**src/rtl/multicycle_ctrl.sv**
```systemverilog
// Control FSM for a multicycle RV32I datapath: register enables, mux selects,
// ALU op, register-file write and a memory handshake with a timeout trap.
module multicycle_ctrl #(
  parameter int unsigned MEM_TIMEOUT = 15
) (
  input  logic       i_clk,
  input  logic       i_rst,
  input  logic [6:0] i_opcode,
  input  logic [2:0] i_funct3,
  input  logic       i_zero,
  input  logic       i_mem_rdy,
  output logic       o_pc_en,
  output logic       o_ir_en,
  output logic       o_ab_en,
  output logic       o_aluout_en,
  output logic       o_mdr_en,
  output logic       o_rf_we,
  output logic       o_mem_rd,
  output logic       o_mem_wr,
  output logic       o_addr_sel,
  output logic       o_alu_src_a,
  output logic [1:0] o_alu_src_b,
  output logic [1:0] o_alu_op,
  output logic [1:0] o_wb_sel,
  output logic [1:0] o_pc_src,
  output logic       o_err,
  output logic [3:0] o_state
);

  localparam int unsigned CNT_W = $clog2(MEM_TIMEOUT + 1);

  localparam logic [6:0] OP_R      = 7'b0110011;
  localparam logic [6:0] OP_I      = 7'b0010011;
  localparam logic [6:0] OP_LOAD   = 7'b0000011;
  localparam logic [6:0] OP_STORE  = 7'b0100011;
  localparam logic [6:0] OP_BRANCH = 7'b1100011;
  localparam logic [6:0] OP_JAL    = 7'b1101111;
  localparam logic [6:0] OP_LUI    = 7'b0110111;

  typedef enum logic [3:0] {
    S_FETCH    = 4'd0,
    S_DECODE   = 4'd1,
    S_EXEC_R   = 4'd2,
    S_EXEC_I   = 4'd3,
    S_MEM_ADDR = 4'd4,
    S_MEM_RD   = 4'd5,
    S_MEM_WB   = 4'd6,
    S_MEM_WR   = 4'd7,
    S_BRANCH   = 4'd8,
    S_JAL      = 4'd9,
    S_LUI      = 4'd10,
    S_WB_ALU   = 4'd11,
    S_TRAP     = 4'd12
  } state_t;

  state_t             r_state;
  state_t             w_next;
  logic [CNT_W-1:0]   r_wait_cnt;
  logic               w_mem_state;
  logic               w_timeout;
  logic               w_taken;

  assign w_mem_state = (r_state == S_FETCH) || (r_state == S_MEM_RD) || (r_state == S_MEM_WR);
  assign w_timeout   = w_mem_state && !i_mem_rdy && (r_wait_cnt == CNT_W'(MEM_TIMEOUT));
  assign w_taken     = ((i_funct3 == 3'b000) && i_zero) || ((i_funct3 == 3'b001) && !i_zero);

  // State register
  always_ff @(posedge i_clk or posedge i_rst) begin
    if (i_rst) r_state <= S_FETCH;
    else       r_state <= w_next;
  end

  // Memory wait counter; restarts whenever the state changes
  always_ff @(posedge i_clk or posedge i_rst) begin
    if (i_rst)                        r_wait_cnt <= '0;
    else if (w_next != r_state)       r_wait_cnt <= '0;
    else if (w_mem_state && !i_mem_rdy) r_wait_cnt <= r_wait_cnt + CNT_W'(1);
  end

  // Next-state logic
  always_comb begin
    w_next = r_state;
    case (r_state)
      S_FETCH: begin
        if (i_mem_rdy)      w_next = S_DECODE;
        else if (w_timeout) w_next = S_TRAP;
      end
      S_DECODE: begin
        case (i_opcode)
          OP_R:               w_next = S_EXEC_R;
          OP_I:               w_next = S_EXEC_I;
          OP_LOAD, OP_STORE:  w_next = S_MEM_ADDR;
          OP_BRANCH:          w_next = S_BRANCH;
          OP_JAL:             w_next = S_JAL;
          OP_LUI:             w_next = S_LUI;
          default:            w_next = S_TRAP;
        endcase
      end
      S_EXEC_R, S_EXEC_I: w_next = S_WB_ALU;
      S_MEM_ADDR:         w_next = (i_opcode == OP_STORE) ? S_MEM_WR : S_MEM_RD;
      S_MEM_RD: begin
        if (i_mem_rdy)      w_next = S_MEM_WB;
        else if (w_timeout) w_next = S_TRAP;
      end
      S_MEM_WR: begin
        if (i_mem_rdy)      w_next = S_FETCH;
        else if (w_timeout) w_next = S_TRAP;
      end
      S_MEM_WB, S_BRANCH, S_JAL, S_LUI, S_WB_ALU: w_next = S_FETCH;
      S_TRAP:             w_next = S_TRAP;
      default:            w_next = S_TRAP;
    endcase
  end

  // Output decode; everything held low while reset is asserted
  always_comb begin
    o_pc_en     = 1'b0;
    o_ir_en     = 1'b0;
    o_ab_en     = 1'b0;
    o_aluout_en = 1'b0;
    o_mdr_en    = 1'b0;
    o_rf_we     = 1'b0;
    o_mem_rd    = 1'b0;
    o_mem_wr    = 1'b0;
    o_addr_sel  = 1'b0;
    o_alu_src_a = 1'b0;
    o_alu_src_b = 2'd0;
    o_alu_op    = 2'd0;
    o_wb_sel    = 2'd0;
    o_pc_src    = 2'd0;
    o_err       = 1'b0;
    o_state     = 4'd0;
    if (!i_rst) begin
      o_state = r_state;
      case (r_state)
        S_FETCH: begin
          o_mem_rd    = 1'b1;
          o_alu_src_b = 2'd1;
          o_ir_en     = i_mem_rdy;
          o_pc_en     = i_mem_rdy;
        end
        S_DECODE: o_ab_en = 1'b1;
        S_EXEC_R: begin
          o_alu_src_a = 1'b1;
          o_alu_op    = 2'd2;
          o_aluout_en = 1'b1;
        end
        S_EXEC_I: begin
          o_alu_src_a = 1'b1;
          o_alu_src_b = 2'd2;
          o_alu_op    = 2'd2;
          o_aluout_en = 1'b1;
        end
        S_MEM_ADDR: begin
          o_alu_src_a = 1'b1;
          o_alu_src_b = 2'd2;
          o_aluout_en = 1'b1;
        end
        S_MEM_RD: begin
          o_mem_rd   = 1'b1;
          o_addr_sel = 1'b1;
          o_mdr_en   = i_mem_rdy;
        end
        S_MEM_WB: begin
          o_rf_we  = 1'b1;
          o_wb_sel = 2'd1;
        end
        S_MEM_WR: begin
          o_mem_wr   = 1'b1;
          o_addr_sel = 1'b1;
        end
        S_BRANCH: begin
          o_alu_src_a = 1'b1;
          o_alu_op    = 2'd1;
          o_pc_src    = 2'd1;
          o_pc_en     = w_taken;
        end
        S_JAL: begin
          o_rf_we  = 1'b1;
          o_wb_sel = 2'd2;
          o_pc_en  = 1'b1;
          o_pc_src = 2'd2;
        end
        S_LUI: begin
          o_rf_we  = 1'b1;
          o_wb_sel = 2'd3;
        end
        S_WB_ALU: o_rf_we = 1'b1;
        S_TRAP:   o_err   = 1'b1;
        default:  o_err   = 1'b1;
      endcase
    end
  end

endmodule

```
**config.mk**
```make
export PLATFORM = ihp-sg13g2
export DESIGN_NAME = multicycle_ctrl
export DESIGN_NICKNAME = d
export VERILOG_FILES = /design/src/rtl/multicycle_ctrl.sv
export SDC_FILE = /design/constraint.sdc
export NUM_CORES = 1
export LEC_CHECK = 0
export ABC_AREA = 1
export BUFFER_PORTS_ARGS = -buffer_cell sg13g2_buf_2
export CORE_AREA = 25 25 88 91
export DETAILED_ROUTE_END_ITERATION = 16
export DIE_AREA = 0 0 113 116
export GPL_TIMING_DRIVEN = 0
export PLACE_DENSITY = 0.65
export SETUP_SLACK_MARGIN = 0.02
export SLEW_MARGIN = 40
export SYNTH_ARGS = -nofsm -noshare
export SYNTH_HDL_FRONTEND = slang
export SYNTH_SLANG_ARGS = --single-unit
```
**constraint.sdc**
```tcl
create_clock -name i_clk -period 1.7 [get_ports i_clk]
set_input_delay 0.34 -clock i_clk [delete_from_list [all_inputs] [get_ports i_clk]]
set_output_delay 0.34 -clock i_clk [all_outputs]
set_load 0.03 [all_outputs]
```
**ihp-sg13g2_excerpts/config.mk**
```make
# From ihp-sg13g2/config.mk (excerpt)
# The design's config.mk overrides what is set with ?=.
export DONT_USE_CELLS += \
sg13g2_lgcp_1 \
sg13g2_sighold \
sg13g2_slgcp_1 \
sg13g2_dfrbp_2
export IO_PLACER_V ?= Metal2
export IO_PLACER_H ?= Metal3
export CORE_MARGIN ?= 17.5
export PLACE_DENSITY ?= 0.65
export MIN_ROUTING_LAYER    ?= Metal2
export MAX_ROUTING_LAYER    ?= Metal5
```
**ihp-sg13g2_excerpts/tech.lef**
```lef
# From ihp-sg13g2/lef/sg13g2_tech.lef (excerpt)
LAYER Metal2
  TYPE ROUTING ;
  DIRECTION VERTICAL ;
  PITCH 0.48 ;
  WIDTH 0.20 ;
END Metal2
LAYER Metal3
  TYPE ROUTING ;
  DIRECTION HORIZONTAL ;
  PITCH 0.42 ;
  WIDTH 0.20 ;
END Metal3
LAYER Metal4
  TYPE ROUTING ;
  DIRECTION VERTICAL ;
  PITCH 0.48 ;
  WIDTH 0.20 ;
END Metal4
LAYER Metal5
  TYPE ROUTING ;
  DIRECTION HORIZONTAL ;
  PITCH 0.42 ;
  WIDTH 0.20 ;
END Metal5
# From ihp-sg13g2/lef/sg13g2_stdcell.lef (excerpt)
SITE CoreSite
  CLASS CORE ;
  SIZE 0.48 BY 3.78 ;
END CoreSite
```
**ihp-sg13g2_excerpts/setRC.tcl**
```tcl
# From ihp-sg13g2/setRC.tcl (excerpt)
# Resistance in kohm and capacitance in pF, per um of wire. Final timing uses extracted values instead.
set_layer_rc -layer Metal2 -resistance 2.53519E-03 -capacitance 1.69121E-04
set_layer_rc -layer Metal3 -resistance 1.54329E-03 -capacitance 1.82832E-04
set_layer_rc -layer Metal4 -resistance 6.31424E-04 -capacitance 1.66454E-04
set_layer_rc -layer Metal5 -resistance 6.84051E-04 -capacitance 8.57431E-05
set_wire_rc -signal -resistance 2.07259E-03 -capacitance 1.73072E-04
set_wire_rc -clock -resistance 2.48603E-03 -capacitance 1.44812E-04
```
**ihp-sg13g2_excerpts/cells.lib**
```liberty
/* Parts of the Liberty data used for synthesis and timing (excerpt, values as in the source). It
   holds, for a selection of cell families, the type with the most instances after synthesis of the
   first run. It also covers part of the worst setup path after synthesis of the first run. Delay
   tables are given for some arcs of that path, cut to the rows and columns near its slews and
   loads. Everything else is left out. */
/* ihp-sg13g2/lib/sg13g2_stdcell_typ_1p20V_25C.lib */
library (sg13g2_stdcell_typ_1p20V_25C) {
  delay_model : table_lookup;
  capacitive_load_unit (1,pf);
  leakage_power_unit : "1pW";
  time_unit : "1ns";
  voltage_unit : "1V";
  input_threshold_pct_fall : 50;
  input_threshold_pct_rise : 50;
  nom_temperature : 25;
  nom_voltage : 1.2;
  output_threshold_pct_fall : 50;
  output_threshold_pct_rise : 50;
  slew_lower_threshold_pct_fall : 20;
  slew_lower_threshold_pct_rise : 20;
  slew_upper_threshold_pct_fall : 80;
  slew_upper_threshold_pct_rise : 80;
  operating_conditions (sg13g2_stdcell_typ_1p20V_25C) {
    process : 1;
    temperature : 25;
    voltage : 1.2;
  }
  lu_table_template (TIMING_DELAY_7x7ds1) {
    variable_1 : input_net_transition;
    variable_2 : total_output_net_capacitance;
  }
  cell (sg13g2_dfrbpq_1) {
    area : 48.9888;
    pin (Q) {
      direction : "output";
      function : "IQ";
      timing () {
        related_pin : "CLK";
        timing_sense : non_unate;
        timing_type : rising_edge;
        cell_rise (TIMING_DELAY_7x7ds1) {
          index_1 ("0.0186, 0.0966");
          index_2 ("0.001, 0.0234");
          values ( \
            "0.156312, 0.221556", \
            "0.193883, 0.259702" \
          );
        }
      }
    }
    pin (CLK) {
      direction : "input";
      capacitance : 0.00276968;
    }
    pin (D) {
      direction : "input";
      capacitance : 0.00141962;
    }
    pin (RESET_B) {
      direction : "input";
      capacitance : 0.00508666;
    }
    ff (IQ,IQN) {
      clear : "RESET_B'";
      clocked_on : "CLK";
      next_state : "D";
    }
  }
  cell (sg13g2_inv_1) {
    area : 5.4432;
    cell_leakage_power : 63.0032;
    pin (Y) {
      direction : "output";
      function : "!(A)";
      timing () {
        related_pin : "A";
        timing_sense : negative_unate;
        timing_type : combinational;
        cell_fall (TIMING_DELAY_7x7ds1) {
          index_1 ("0.0186, 0.0966, 0.174");
          index_2 ("0.001, 0.0234");
          values ( \
            "0.0198838, 0.0721482", \
            "0.0396842, 0.11785", \
            "0.0504068, 0.151895" \
          );
        }
      }
    }
    pin (A) {
      direction : "input";
      capacitance : 0.00286745;
    }
  }
  cell (sg13g2_inv_4) {
    area : 10.8864;
    pin (Y) {
      direction : "output";
      function : "!(A)";
      timing () {
        related_pin : "A";
        timing_sense : negative_unate;
        timing_type : combinational;
        cell_fall (TIMING_DELAY_7x7ds1) {
          index_1 ("0.0186, 0.0966, 0.174, 0.3294");
          index_2 ("0.001, 0.0936, 0.156");
          values ( \
            "0.0162646, 0.0721143, 0.106943", \
            "0.0319803, 0.117677, 0.155566", \
            "0.0399339, 0.151627, 0.196367", \
            "0.0498548, 0.202455, 0.260076" \
          );
        }
      }
    }
    pin (A) {
      direction : "input";
      capacitance : 0.0112211;
    }
  }
  cell (sg13g2_nand2_1) {
    area : 7.2576;
    cell_leakage_power : 81.2456;
    pin (Y) {
      direction : "output";
      function : "!(A*B)";
    }
    pin (A) {
      direction : "input";
      capacitance : 0.00288593;
    }
    pin (B) {
      direction : "input";
      capacitance : 0.00297812;
    }
  }
  cell (sg13g2_nand3_1) {
    area : 9.072;
    pin (Y) {
      direction : "output";
      function : "!(A*B*C)";
      timing () {
        related_pin : "A";
        timing_sense : negative_unate;
        timing_type : combinational;
        cell_fall (TIMING_DELAY_7x7ds1) {
          index_1 ("0.174, 0.3294, 0.6408");
          index_2 ("0.001, 0.0234");
          values ( \
            "0.0856332, 0.252329", \
            "0.108146, 0.311207", \
            "0.140848, 0.401689" \
          );
        }
      }
    }
    pin (A) {
      direction : "input";
      capacitance : 0.00287977;
    }
    pin (B) {
      direction : "input";
      capacitance : 0.00300949;
    }
    pin (C) {
      direction : "input";
      capacitance : 0.00297917;
    }
  }
  cell (sg13g2_nor2_1) {
    area : 7.2576;
    cell_leakage_power : 82.9235;
    pin (Y) {
      direction : "output";
      function : "!(A+B)";
    }
    pin (A) {
      direction : "input";
      capacitance : 0.00304068;
    }
    pin (B) {
      direction : "input";
      capacitance : 0.00291906;
    }
  }
  cell (sg13g2_nor3_1) {
    area : 9.072;
    pin (Y) {
      direction : "output";
      function : "!(A+B+C)";
      timing () {
        related_pin : "C";
        timing_sense : negative_unate;
        timing_type : combinational;
        cell_rise (TIMING_DELAY_7x7ds1) {
          index_1 ("0.0186, 0.0966");
          index_2 ("0.0234, 0.039");
          values ( \
            "0.255903, 0.392517", \
            "0.28532, 0.42247" \
          );
        }
      }
    }
    pin (A) {
      direction : "input";
      capacitance : 0.00301098;
    }
    pin (B) {
      direction : "input";
      capacitance : 0.00302226;
    }
    pin (C) {
      direction : "input";
      capacitance : 0.00289876;
    }
  }
}
```
== Word-level counts from Yosys, hierarchy flattened ==
Index checks and enable logic that the tools add are counted.

* Bits in registers: 8
* Bits in latches: 0
* Bits in writable memories: 0
* ROM bits: 0
* Input bits: 14
* Output and inout port bits: 23
* Logic and storage cells: 86
* Memories: 0

* Add/sub/neg operators: 1
* $mul: 0
* Div/mod/pow operators: 0
* Magnitude comparators: 0
* Equality and inequality tests: 21
* Shift operators: 0
* Mux-type cells: 40
* Bitwise logic cells: 0
* Reduce and logical (&&, ||, !) cells: 22

{| class="wikitable"
|+ Operators with widths
! cell !! count
|-
| $mux 4 || 7
|-
| $pmux 4 s7 || 1
|-
| $pmux 4 s6 || 1
|-
| $eq 7x6->1 const B || 3
|-
| $mux 1 || 21
|-
| $eq 4x4->1 const B || 5
|-
| $eq 4x3->1 const B || 4
|-
| $eq 7x7->1 const B || 2
|-
| $pmux 2 s2 || 3
|-
| $reduce_or 12->1 || 1
|-
| $mux 2 || 5
|-
| $reduce_or 2->1 || 5
|-
| $eq 4x2->1 const B || 2
|-
| $reduce_or 4->1 || 2
|-
| $eq 7x2->1 const B || 1
|-
| $eq 7x5->1 const B || 1
|-
| $pmux 2 s3 || 1
|-
| $reduce_or 5->1 || 1
|-
| $add 4x1->4 const B || 1
|-
| $eq 4x1->1 const B || 1
|-
| $logic_and 1x1->1 || 4
|-
| $logic_not 4->1 || 1
|-
| $ne 4x4->1 || 1
|-
| $eq 3x1->1 const B || 1
|-
| 6 further kinds || 9
|}

== Depth between registers and ports, before layout ==
Gate-level depths: netlist of the first run.

* Depth after elaboration: 10
* Gate-level depth with buffers: 11
* Gate-level depth less buffers: 11

== Worst setup path after synthesis of the first run ==
OpenSTA, ideal clock, no wires.

* Path kind: register to output
* From: register r_state[3]
* To: output o_pc_en
* Arrival time: 1102 ps
* Required time: 1360 ps
* Slack: 258 ps
* Stages on the path, launching flop included: 7
* Path buffers: 0
* Cell sequence: dfrbpq_1 inv_4 nor2_1 inv_1 nor3_1 nand3_1 nand2_1

* Cells in the longest elaborated chain, start to end: 3
* Elaborated cells on any way between the ends: 5
* Those cells by class: 2 x eq/ne; 2 x mux; 1 x reduce/logical

{| class="wikitable"
|+ RTL lines
! what !! RTL line !! text
|-
| from (decl) || 56 || <nowiki>state_t r_state;</nowiki>
|-
| from (signal assigned) || 70 || <nowiki>else r_state <= w_next;</nowiki>
|-
| $eq 4x4->1 or $logic_not 4->1 (tied branches) || 135 || <nowiki>case (r_state)</nowiki>
|-
| $pmux 1 s3 * || 135 ||
|-
| $mux 1 * || 133 || <nowiki>if (!i_rst) begin</nowiki>
|-
| to (decl) || 12 || <nowiki>output logic o_pc_en,</nowiki>
|}

Every way passes the cells marked *; elsewhere a longest branch is shown, timed or not.

== Worst setup path in the final report of the first run ==
* From: register r_state[1]
* To: output o_alu_src_b[1]

* Cells in the longest elaborated chain, start to end: 4
* Elaborated cells on any way between the ends: 6
* Those cells by class: 2 x eq/ne; 2 x mux; 2 x reduce/logical

{| class="wikitable"
|+ RTL lines
! what !! RTL line !! text
|-
| $eq 4x3->1 or $eq 4x2->1 (tied branches) || 135 ||
|-
| $reduce_or 2->1 (no line) || - ||
|-
| $pmux 2 s2 * || 135 ||
|-
| $mux 2 * || 133 ||
|-
| to (decl) || 22 || <nowiki>output logic [1:0] o_alu_src_b,</nowiki>
|}

Marked as above.

== Use of the excerpt's cells after synthesis of the first run ==
{| class="wikitable"
|+ Instances and area
! cell !! count !! total area (µm²)
|-
| nand2_1 || 27 || 196.0
|-
| nor2_1 || 23 || 166.9
|-
| inv_1 || 18 || 98.0
|-
| nand3_1 || 12 || 108.9
|-
| dfrbpq_1 || 8 || 391.9
|-
| nor3_1 || 8 || 72.6
|-
| inv_4 || 3 || 32.7
|-
| types not in the excerpt (16) || 47 || 486.2
|-
| all cells || 146 || 1553.1
|}

== Cell delays on the worst setup path before layout of the first run ==
OpenSTA, ideal clock, no wires.

* Path kind: register to output
* Clock arrival at the launching flip-flop: 0.0000 ns

{| class="wikitable"
|+ Arc by arc
! cell !! timing arc !! edge in and out !! input slew (ns) !! fanout !! load capacitance (pF) !! cell delay (ns) !! arrival at the output (ns)
|-
| dfrbpq_1 || CLK -> Q || rise -> rise || 0.0000 || 4 || 0.0233 || 0.2121 || 0.2121
|-
| inv_4 || A -> Y || rise -> fall || 0.1027 || 3 || 0.0112 || 0.0423 || 0.2544
|-
| nor2_1 || B -> Y || fall -> rise || 0.0286 || 2 || 0.0061 || 0.0687 || 0.3231
|-
| inv_1 || A -> Y || rise -> fall || 0.0744 || 5 || 0.0146 || 0.0769 || 0.4000
|-
| nor3_1 || C -> Y || fall -> rise || 0.0597 || 4 || 0.0375 || 0.3950 || 0.7949
|-
| nand3_1 || A -> Y || rise -> fall || 0.4932 || 1 || 0.0029 || 0.1447 || 0.9396
|-
| nand2_1 || B -> Y || fall -> rise || 0.1179 || 1 || 0.0300 || 0.1624 || 1.1021
|}

* Arrival time: 1.1021 ns
* Required time: 1.3600 ns
* Slack: 0.2579 ns

==> run metrics, run 1 <==
Root Buffer=buf_2; antenna violations before repair=0; Initial Utilization=0.387; vias in the first global route=1,028; drt drc=0; Synth Instances=146; Routed Antenna Nets=0; Power Internal=0.000298 W; Final Wtd Congestion=0.522; number of library cell types mapped by synthesis=23; Tot GR Track Use=0.0425; Seq/Total Area, Yosys=0.252; Longest Clk Path Bufs=2; placed inst area=1910 um^2; Cells after DPL=186; min Tclk post-route=1.52 ns; CTS Sinks=8; n_taps=0; slack of the critical path=0.184 ns; WL/cell=20.9 um; Worst-Margin Slew=0.252 ns; Netlist Area Pre-Place=1550 um^2; H-tree Lvls=1; Remaining Overflow, GRT=0; FF+latch count, synth=8; syn avg cell area=10.6 um^2; WL Metal2=2310 um; pwr dens=183 nW/um^2; Setup Total Neg Slack=0 ns; Peak Freq=0.659 GHz; die height=116 um; most frequent cells in the layout=buf_2, nand2_1, nor2_1; Ys Warns=1; RSZ-0062 raised after global routing=no; Clock power frac=0.196; pin count of the biggest net entering global routing=9; Pleak=135 nW; TritonRoute pass-1 iters=4; die area=13,100 um^2; routed wl Metal4=68 um; max_cap viols=0; total wire length=3940 um; Clock Latency Late Sink=0.15 ns; postcts setup bufs=0; max-fanout violation count=0; Final Hold Fails=0; Num CTS Buffers=3; Metal3 routed WL=1560 um; Max Transition Viols Final=0; number of diodes=0; Post-DP HPWL=3420 um; first-pass GRT wire length=6240 um; Synth Net Count=160; Switch Pwr=0.0000560 W; outcome=complete, no violations; area grow syn2layout=24.8%; DIE WIDTH=113 um; Std-Cell Rows=17; CTS tree=done; sequential power share=0.698; Clk pin slew, worst setup/hold paths=0.04 ns; vias post-DR=1,008; max_slew headroom=0.899; Finished Layout Cells=189; filler instances=275; final setup vio count=0; # port buffers=36; IO Pins=37; Setup crit end kind=output pin; Worst Path Max Fanout=8; Final Cycle Share=0.892; Worst Skew=0.00196 ns; utilization after layout=0.483; VDD IR max=1.87 mV; core area=4010 um^2; uppermost layer routed=Metal4; WS Path Type=flip-flop to output pin; Data required, critical path=1.36 ns; cell area after layout=1940 um^2; Hold Path Class=flip-flop to flip-flop; vias per cell=5.33; CP Launch Type=flip-flop; Switching Share=0.158; Data arrival, critical path=1.18 ns; layout cell share with drive strength beyond 1=0.339; Logic pwr share=0.106; layout net count=205; most common library cell in the layout ignoring fill and taps=buf_2; post-place setup slack=0.307 ns; DR iter-0 viols=43
[sequential cells by signal, indices dropped and copies added (netlist names)]
name,cells
r_wait_cnt,4
r_state,4
[cells in the mapped netlist]
cell type  instances  share of area
xnor2_1            1         0.0093
inv_2              3          0.014
nor2_2             7          0.049
buf_1              2         0.0093
nand3_1           12          0.070
nand4_1            4          0.028
nor3_2             1          0.011
nand2_2            8          0.056
nand2b_1           4          0.023
o21ai_1            4          0.023
and2_1             2          0.012
nor2_1            23           0.11
nand2_1           27           0.13
xor2_1             1         0.0093
nor3_1             8          0.047
a21oi_1            5          0.029
a22oi_1            1         0.0070
nand3b_1           1         0.0082
a21o_1             1         0.0082
inv_4              3          0.021
nor2b_2            2          0.016
inv_1             18          0.063
dfrbpq_1           8           0.25
[stage by stage]
stage | power (W) | hold slack, ns
floorplan | 0.000267 | 0.327
global placement | 0.000285 | 0.345
detailed placement | 0.000288 | 0.351
CTS | 0.000356 | 0.365
global route | 0.000369 | 0.383
finish | 0.000354 | 0.365
[metal layers]
layer   track usage  vias to the layer above
Metal2        0.111                      438
Metal3       0.0633                       18
Metal1            -                      552
Metal5            0                        -
Metal4            0                        0
[final cells by class]
type / count / area [um^2] / share of cell area
Buffer: 2 / 14.5 / 0.00749
Inverter: 24 / 152 / 0.0787
Multi-Input combinational cell: 112 / 994 / 0.513
Timing Repair Buffer: 40 / 356 / 0.184
Sequential cell: 8 / 394 / 0.203
Clock buffer: 3 / 27.2 / 0.0140
[cell families after synthesis]
family,share of synthesized area
simple gates,0.554
flops,0.252
buf+inv,0.107
xor+xnor,0.0187
compound gates,0.0677
[final timing paths]
kind	from	endpoint	slack, ns	cells past startpoint
setup / recovery	r_state[1]$_DFF_PP0_	o_alu_src_b[1]	0.18	8
hold / removal	r_wait_cnt[2]$_DFFE_PP0P_	r_wait_cnt[2]$_DFFE_PP0P_	0.37	3
setup reg to reg	r_state[1]$_DFF_PP0_	r_wait_cnt[1]$_DFFE_PP0P_	0.44	11
hold reg to reg	r_wait_cnt[2]$_DFFE_PP0P_	r_wait_cnt[2]$_DFFE_PP0P_	0.37	3
max in group asynchronous	i_rst	r_wait_cnt[0]$_DFFE_PP0P_	1.00	3
min in group asynchronous	i_rst	r_state[3]$_DFF_PP0_	0.55	3
[worst max-delay path, stage by stage, from the launching register on]
cell and delay [ns]:
dfrbpq_2 0.23, inv_4 0.04, buf_1 0.14, nor3_1 0.17
nor2_1 0.09, nor2_1 0.10, inv_1 0.06, a21oi_1 0.07
buf_2 0.13
[repair_timing]
item,in CTS,in global routing
gates resized for setup,0,1
hold endpoints to repair,0,0
hold buffers,0,0
endpoints found under the setup margin,0,1
[power by group through the flow]
stage | Combinational [W] | Sequential (W) | Clock [W]
2_1_floorplan | 0.0000173 | 0.000250 | 0
3_3_place_gp | 0.0000347 | 0.000250 | 0
3_5_place_dp | 0.0000376 | 0.000250 | 0
4_1_cts | 0.0000377 | 0.000247 | 0.0000715
5_1_grt | 0.0000415 | 0.000246 | 0.0000808
6_report | 0.0000376 | 0.000247 | 0.0000692
No activity file was read; power rests on OpenSTA's default activity.
==> run 2, diff against run 1 <==
Settings changed: RECOVER_POWER set to 25.
==> run metrics, run 2 (synthesis gave the netlist of run 1 again) <==
max_slew headroom=0.899; Data required, critical path=1.36 ns; vias per cell=5.33; Finished Layout Cells=189; Cells after DPL=186; vias in the first global route=1,028; post-cts sizing count=0; Clk pin slew, worst setup/hold paths=0.04 ns; Clock Latency Late Sink=0.15 ns; H-tree Lvls=1; DR iter-0 viols=43; n_taps=0; most frequent cells in the layout=buf_2, nand2_1, nor2_1; Metal2 Usage GRT=0.111; Setup crit end kind=output pin; area of the multi-input gates=994 um^2; global routing usage on Metal3=0.0633; max_cap viols=0; area grow syn2layout=24.6%; Worst Skew=0.00196 ns; die area=13,100 um^2; Num CTS Buffers=3; Hold Path Class=flip-flop to flip-flop; antenna violations before repair=0; layout net count=205; min Tclk post-route=1.52 ns; Pleak=135 nW; Hold Buf Count CTS=0; Routed Antenna Nets=0; Final Hold Fails=0; Root Buffer=buf_2; grt peak-use layer=Metal2; pwr dens=183 nW/um^2; outcome=complete, no violations; Longest Clk Path Bufs=2; core area=4010 um^2; DIE WIDTH=113 um; first-pass GRT wire length=6240 um; WL/cell=20.9 um; Worst Path Max Fanout=8; IO Pins=37; total wire length=3940 um; Regs by FF count=r_state x4, r_wait_cnt x4; filler instances=276; Max Transition Viols Final=0; CTS Sinks=8; TritonRoute pass-1 iters=4; CTS tree=done; Worst-Margin Slew=0.252 ns; # port buffers=36; storage element area=394 um^2; Tot GR Track Use=0.0425; layout cell share with drive strength beyond 1=0.333; Post-DP HPWL=3420 um; final setup vio count=0; CP cell instances=inv_4 > buf_1 > nor3_1 > nor2_1 > nor2_1 > inv_1 > a21oi_1 > buf_2; Crit-path slowest cell=dfrbpq_2; max-fanout violation count=0; pin count of the biggest net entering global routing=9; vias post-DR=1,008; drt drc=0; Worst path most repeated cell=nor2_1; Final Wtd Congestion=0.522; die height=116 um; Remaining Overflow, GRT=0; Peak Freq=0.659 GHz; Final Cycle Share=0.892; Initial Utilization=0.387; Setup Total Neg Slack=0 ns; most common library cell in the layout ignoring fill and taps=buf_2; Data arrival, critical path=1.18 ns; Std-Cell Rows=17; crit-path max cell delay=0.23 ns; VDD IR max=1.87 mV; RSZ-0062 raised after global routing=no; number of diodes=0; CP Launch Type=flip-flop; Metal4 GRT Util=0; postcts setup bufs=0; WS Path Type=flip-flop to output pin
## run 2: metrics by stage
stage | hold slack, ns | instance area [um^2] | power [W] | worst slack, ns | util
CTS | 0.365 | 1940 | 0.000356 | 0.146 | 0.483
global placement | 0.345 | 1880 | 0.000285 | 0.346 | 0.469
detailed placement | 0.351 | 1910 | 0.000288 | 0.307 | 0.476
finish | 0.365 | 1940 | 0.000354 | 0.184 | 0.483
floorplan | 0.327 | 1550 | 0.000267 | 0.258 | -
global route | 0.383 | 1940 | 0.000368 | 0.0497 | 0.483
## run 2: cell type report
class                      count  area share
sequential                     8       0.203
timing repair buffer          40       0.183
clock buffer                   3      0.0141
multi-input combinational    112       0.514
buffer                         2     0.00750
inverter                      24      0.0787
## run 2: worst paths after layout
check,startpoint,to,slack [ns],depth (start not counted)
setup / recovery,r_state[1]$_DFF_PP0_,o_alu_src_b[1],0.18,8
hold / removal,r_wait_cnt[2]$_DFFE_PP0P_,r_wait_cnt[2]$_DFFE_PP0P_,0.37,3
setup reg to reg,r_state[1]$_DFF_PP0_,r_wait_cnt[1]$_DFFE_PP0P_,0.44,11
hold reg to reg,r_wait_cnt[2]$_DFFE_PP0P_,r_wait_cnt[2]$_DFFE_PP0P_,0.37,3
max in group asynchronous,i_rst,r_wait_cnt[0]$_DFFE_PP0P_,0.99,3
min in group asynchronous,i_rst,r_state[3]$_DFF_PP0_,0.57,3
## run 2: per-layer routing
metal   wire, um  vias to the layer above
Metal5         0                        -
Metal4        68                        0
Metal3      1560                       18
Metal2      2310                      438
Metal1         -                      552
## run 2: report_power, final
group	total, W	switching, W	internal (W)
clock network	0.0000692	0.0000343	0.0000347
registers	0.000247	0	0.000247
logic	0.0000374	0.0000217	0.0000157
total	0.000354	0.0000560	0.000297
## run 2: worst max-delay path: cells and delay by family, from the launching register on
kind | cells | cell delay [ns]
simple gates | 3 | 0.36
buf+inv | 4 | 0.37
compound gates | 1 | 0.07
flops | 1 | 0.23
==> run 3, diff against run 2 <==
Settings changed: ABC_AREA 1 to unset, PLACE_DENSITY 0.65 to unset.
==> run metrics, run 3 <==
outcome=complete, no violations; post-synth top area share=0.256; max_slew headroom=0.894; Switch Pwr=0.000513 W; postcts setup bufs=0; syn avg cell area=11.9 um^2; vias post-DR=1,089; first-pass GRT wire length=6810 um; TritonRoute pass-1 iters=4; Switching Share=0.454; Logic pwr share=0.618; Num CTS Buffers=3; # port buffers=36; Post-DP HPWL=3680 um; number of diodes=0; Seq/Total Area, Yosys=0.256; IO Pins=37; Longest Clk Path Bufs=2; DIE WIDTH=113 um; DR iter-0 viols=72; cell area after layout=1950 um^2; Netlist Area Pre-Place=1530 um^2; n_taps=0; number of library cell types mapped by synthesis=24; Setup crit end kind=output pin; Bufs and invs on worst path=5; area grow syn2layout=27.6%; Data required, critical path=1.36 ns; CP Launch Type=flip-flop; CTS tree=done; Initial Utilization=0.381; drt drc=0; Yosys top cell by area=dfrbpq_1; antenna violations before repair=0; die area=13,100 um^2; vias per cell=6.26; core area=4010 um^2; Worst Path Max Fanout=8; most frequent cells in the layout=buf_2, nor2_1, o21ai_1; RSZ-0062 raised after global routing=no; Crit-path slowest cell=dfrbpq_1; CTS Sinks=8; Tot GR Track Use=0.0464; vias in the first global route=1,020; Top FF cell, synth=dfrbpq_1; pin count of the biggest net entering global routing=9; WS Path Type=flip-flop to output pin; crit-path max cell delay=0.19 ns; total wire length=4360 um; Std-Cell Rows=17; Setup Total Neg Slack=0 ns; most common library cell in the layout ignoring fill and taps=buf_2; Root Buffer=buf_2; Regs by FF count=r_state x4, r_wait_cnt x4; H-tree Lvls=1; layout cell share with drive strength beyond 1=0.299; Clock power frac=0.067; pwr dens=579 nW/um^2; top-count cell post-synth=nor2_1; VDD IR max=7.07 mV; Data arrival, critical path=1.26 ns; Final Hold Fails=0; Max Transition Viols Final=0; Final Wtd Congestion=0.489; Worst path most repeated cell=buf_1; Synth Net Count=143; Clock Latency Late Sink=0.16 ns; Largest delay share family, worst path=buffers and inverters; Power Internal=0.000617 W; Hold Path Class=flip-flop to flip-flop; die height=116 um; Final Cycle Share=0.941; Pleak=134 nW; WL/cell=25.0 um; Design Power=0.00113 W; placed inst area=1900 um^2; sequential power share=0.315; Clk pin slew, worst setup/hold paths=0.05 ns; most instantiated cells after synthesis=nor2_1, o21ai_1, a21oi_1, and2_1, nand2_1; max_cap viols=0; CP cell instances=buf_1 > buf_1 > buf_1 > buf_1 > nor3_2 > and2_1 > buf_2; Worst-Margin Slew=0.265 ns; min Tclk post-route=1.60 ns; Peak Freq=0.625 GHz; Remaining Overflow, GRT=0; Worst Skew=0.00325 ns; FF+latch count, synth=8; final setup vio count=0; max-fanout violation count=0; ranking of synthesized cells by area=dfrbpq_1, nor2_1, o21ai_1; layout net count=190; Routed Antenna Nets=0; Ys Warns=1; Synth Instances=129
## run 3: changes by cell type after synthesis, sizes merged, moves of 7 or more
cell,previous run,this run
and2,2,9
inv,24,8
nand2,35,10
nand3,12,3
nor2,30,15
nor4,0,8
## run 3: worst reg2reg max path: cells and delay by family, from the launching register on
family | cells | stage delay (ns)
AND/OR/NAND/NOR | 3 | 0.51
AO/OA/AOI/OAI | 2 | 0.26
buffers and inverters | 2 | 0.21
flip-flops | 1 | 0.22
## run 3: worst paths after layout
| path | slack, ns | from | endpoint | cells after the start |
|---|---|---|---|---|
| max | 0.10 | r_state[2]$_DFF_PP0_ | o_ab_en | 7 |
| min | 0.34 | r_wait_cnt[2]$_DFFE_PP0P_ | r_wait_cnt[2]$_DFFE_PP0P_ | 2 |
| max reg2reg | 0.37 | r_state[0]$_DFF_PP0_ | r_wait_cnt[1]$_DFFE_PP0P_ | 7 |
| min reg2reg | 0.34 | r_wait_cnt[2]$_DFFE_PP0P_ | r_wait_cnt[2]$_DFFE_PP0P_ | 2 |
| max in group asynchronous | 0.89 | i_rst | r_state[2]$_DFF_PP0_ | 3 |
| min in group asynchronous | 0.53 | i_rst | r_wait_cnt[1]$_DFFE_PP0P_ | 2 |
## run 3: stage by stage
| step | worst slack, ns | hold slack [ns] | utilization | cells |
|---|---|---|---|---|
| finish | 0.101 | 0.344 | 0.487 | 174 |
| global route | 0.0160 | 0.364 | 0.487 | 174 |
| CTS | 0.0266 | 0.350 | 0.481 | 174 |
| detailed placement | 0.143 | 0.333 | 0.474 | 171 |
| global placement | 0.262 | 0.334 | 0.463 | 165 |
| floorplan | 0.0212 | 0.312 | - | 129 |
## run 3: final cells by class
| class | count | area [um^2] |
|---|---|---|
| inverters | 8 | 47.2 |
| fillers | 268 | 2060 |
| flip-flops and latches | 8 | 394 |
| repair buffers | 42 | 374 |
| multi-input cells | 107 | 1050 |
| clock buffers | 3 | 27.2 |
| plain buffers | 6 | 63.5 |
## run 3: layer usage
layer,routed length (um),track usage,vias to the layer above
Metal1,-,-,546
Metal2,2530,0.126,514
Metal3,1720,0.0658,29
Metal4,111,0,0
Metal5,0,0,-
## run 3: kinds of logic (layout without fill, tap and decap cells)
| group | Yosys count | count (layout) | share of synthesized area |
|---|---|---|---|
| xor+xnor | 5 | 5 | 0.0475 |
| compound gates | 25 | 25 | 0.160 |
| buf+inv | 14 | 59 | 0.0712 |
| simple gates | 77 | 77 | 0.465 |
| flops | 8 | 8 | 0.256 |
## run 3: power by group through the flow
| stage | Combinational, W | Sequential (W) | Clock [W] |
|---|---|---|---|
| final | 0.000699 | 0.000356 | 0.0000756 |
| after detailed placement | 0.000665 | 0.000358 | 0 |
| after CTS | 0.000673 | 0.000354 | 0.0000767 |
| after floorplan | 0.000465 | 0.000349 | 0 |
| after global placement | 0.000639 | 0.000356 | 0 |
| after global routing | 0.000761 | 0.000361 | 0.0000867 |
## run 3: what timing repair did
| action | in CTS | in global routing |
|---|---|---|
| pin swaps | 0 | 0 |
| hold buffers | 0 | 0 |
| endpoints found under the setup margin | 3 | 5 |
| resized for setup | 2 | 6 |
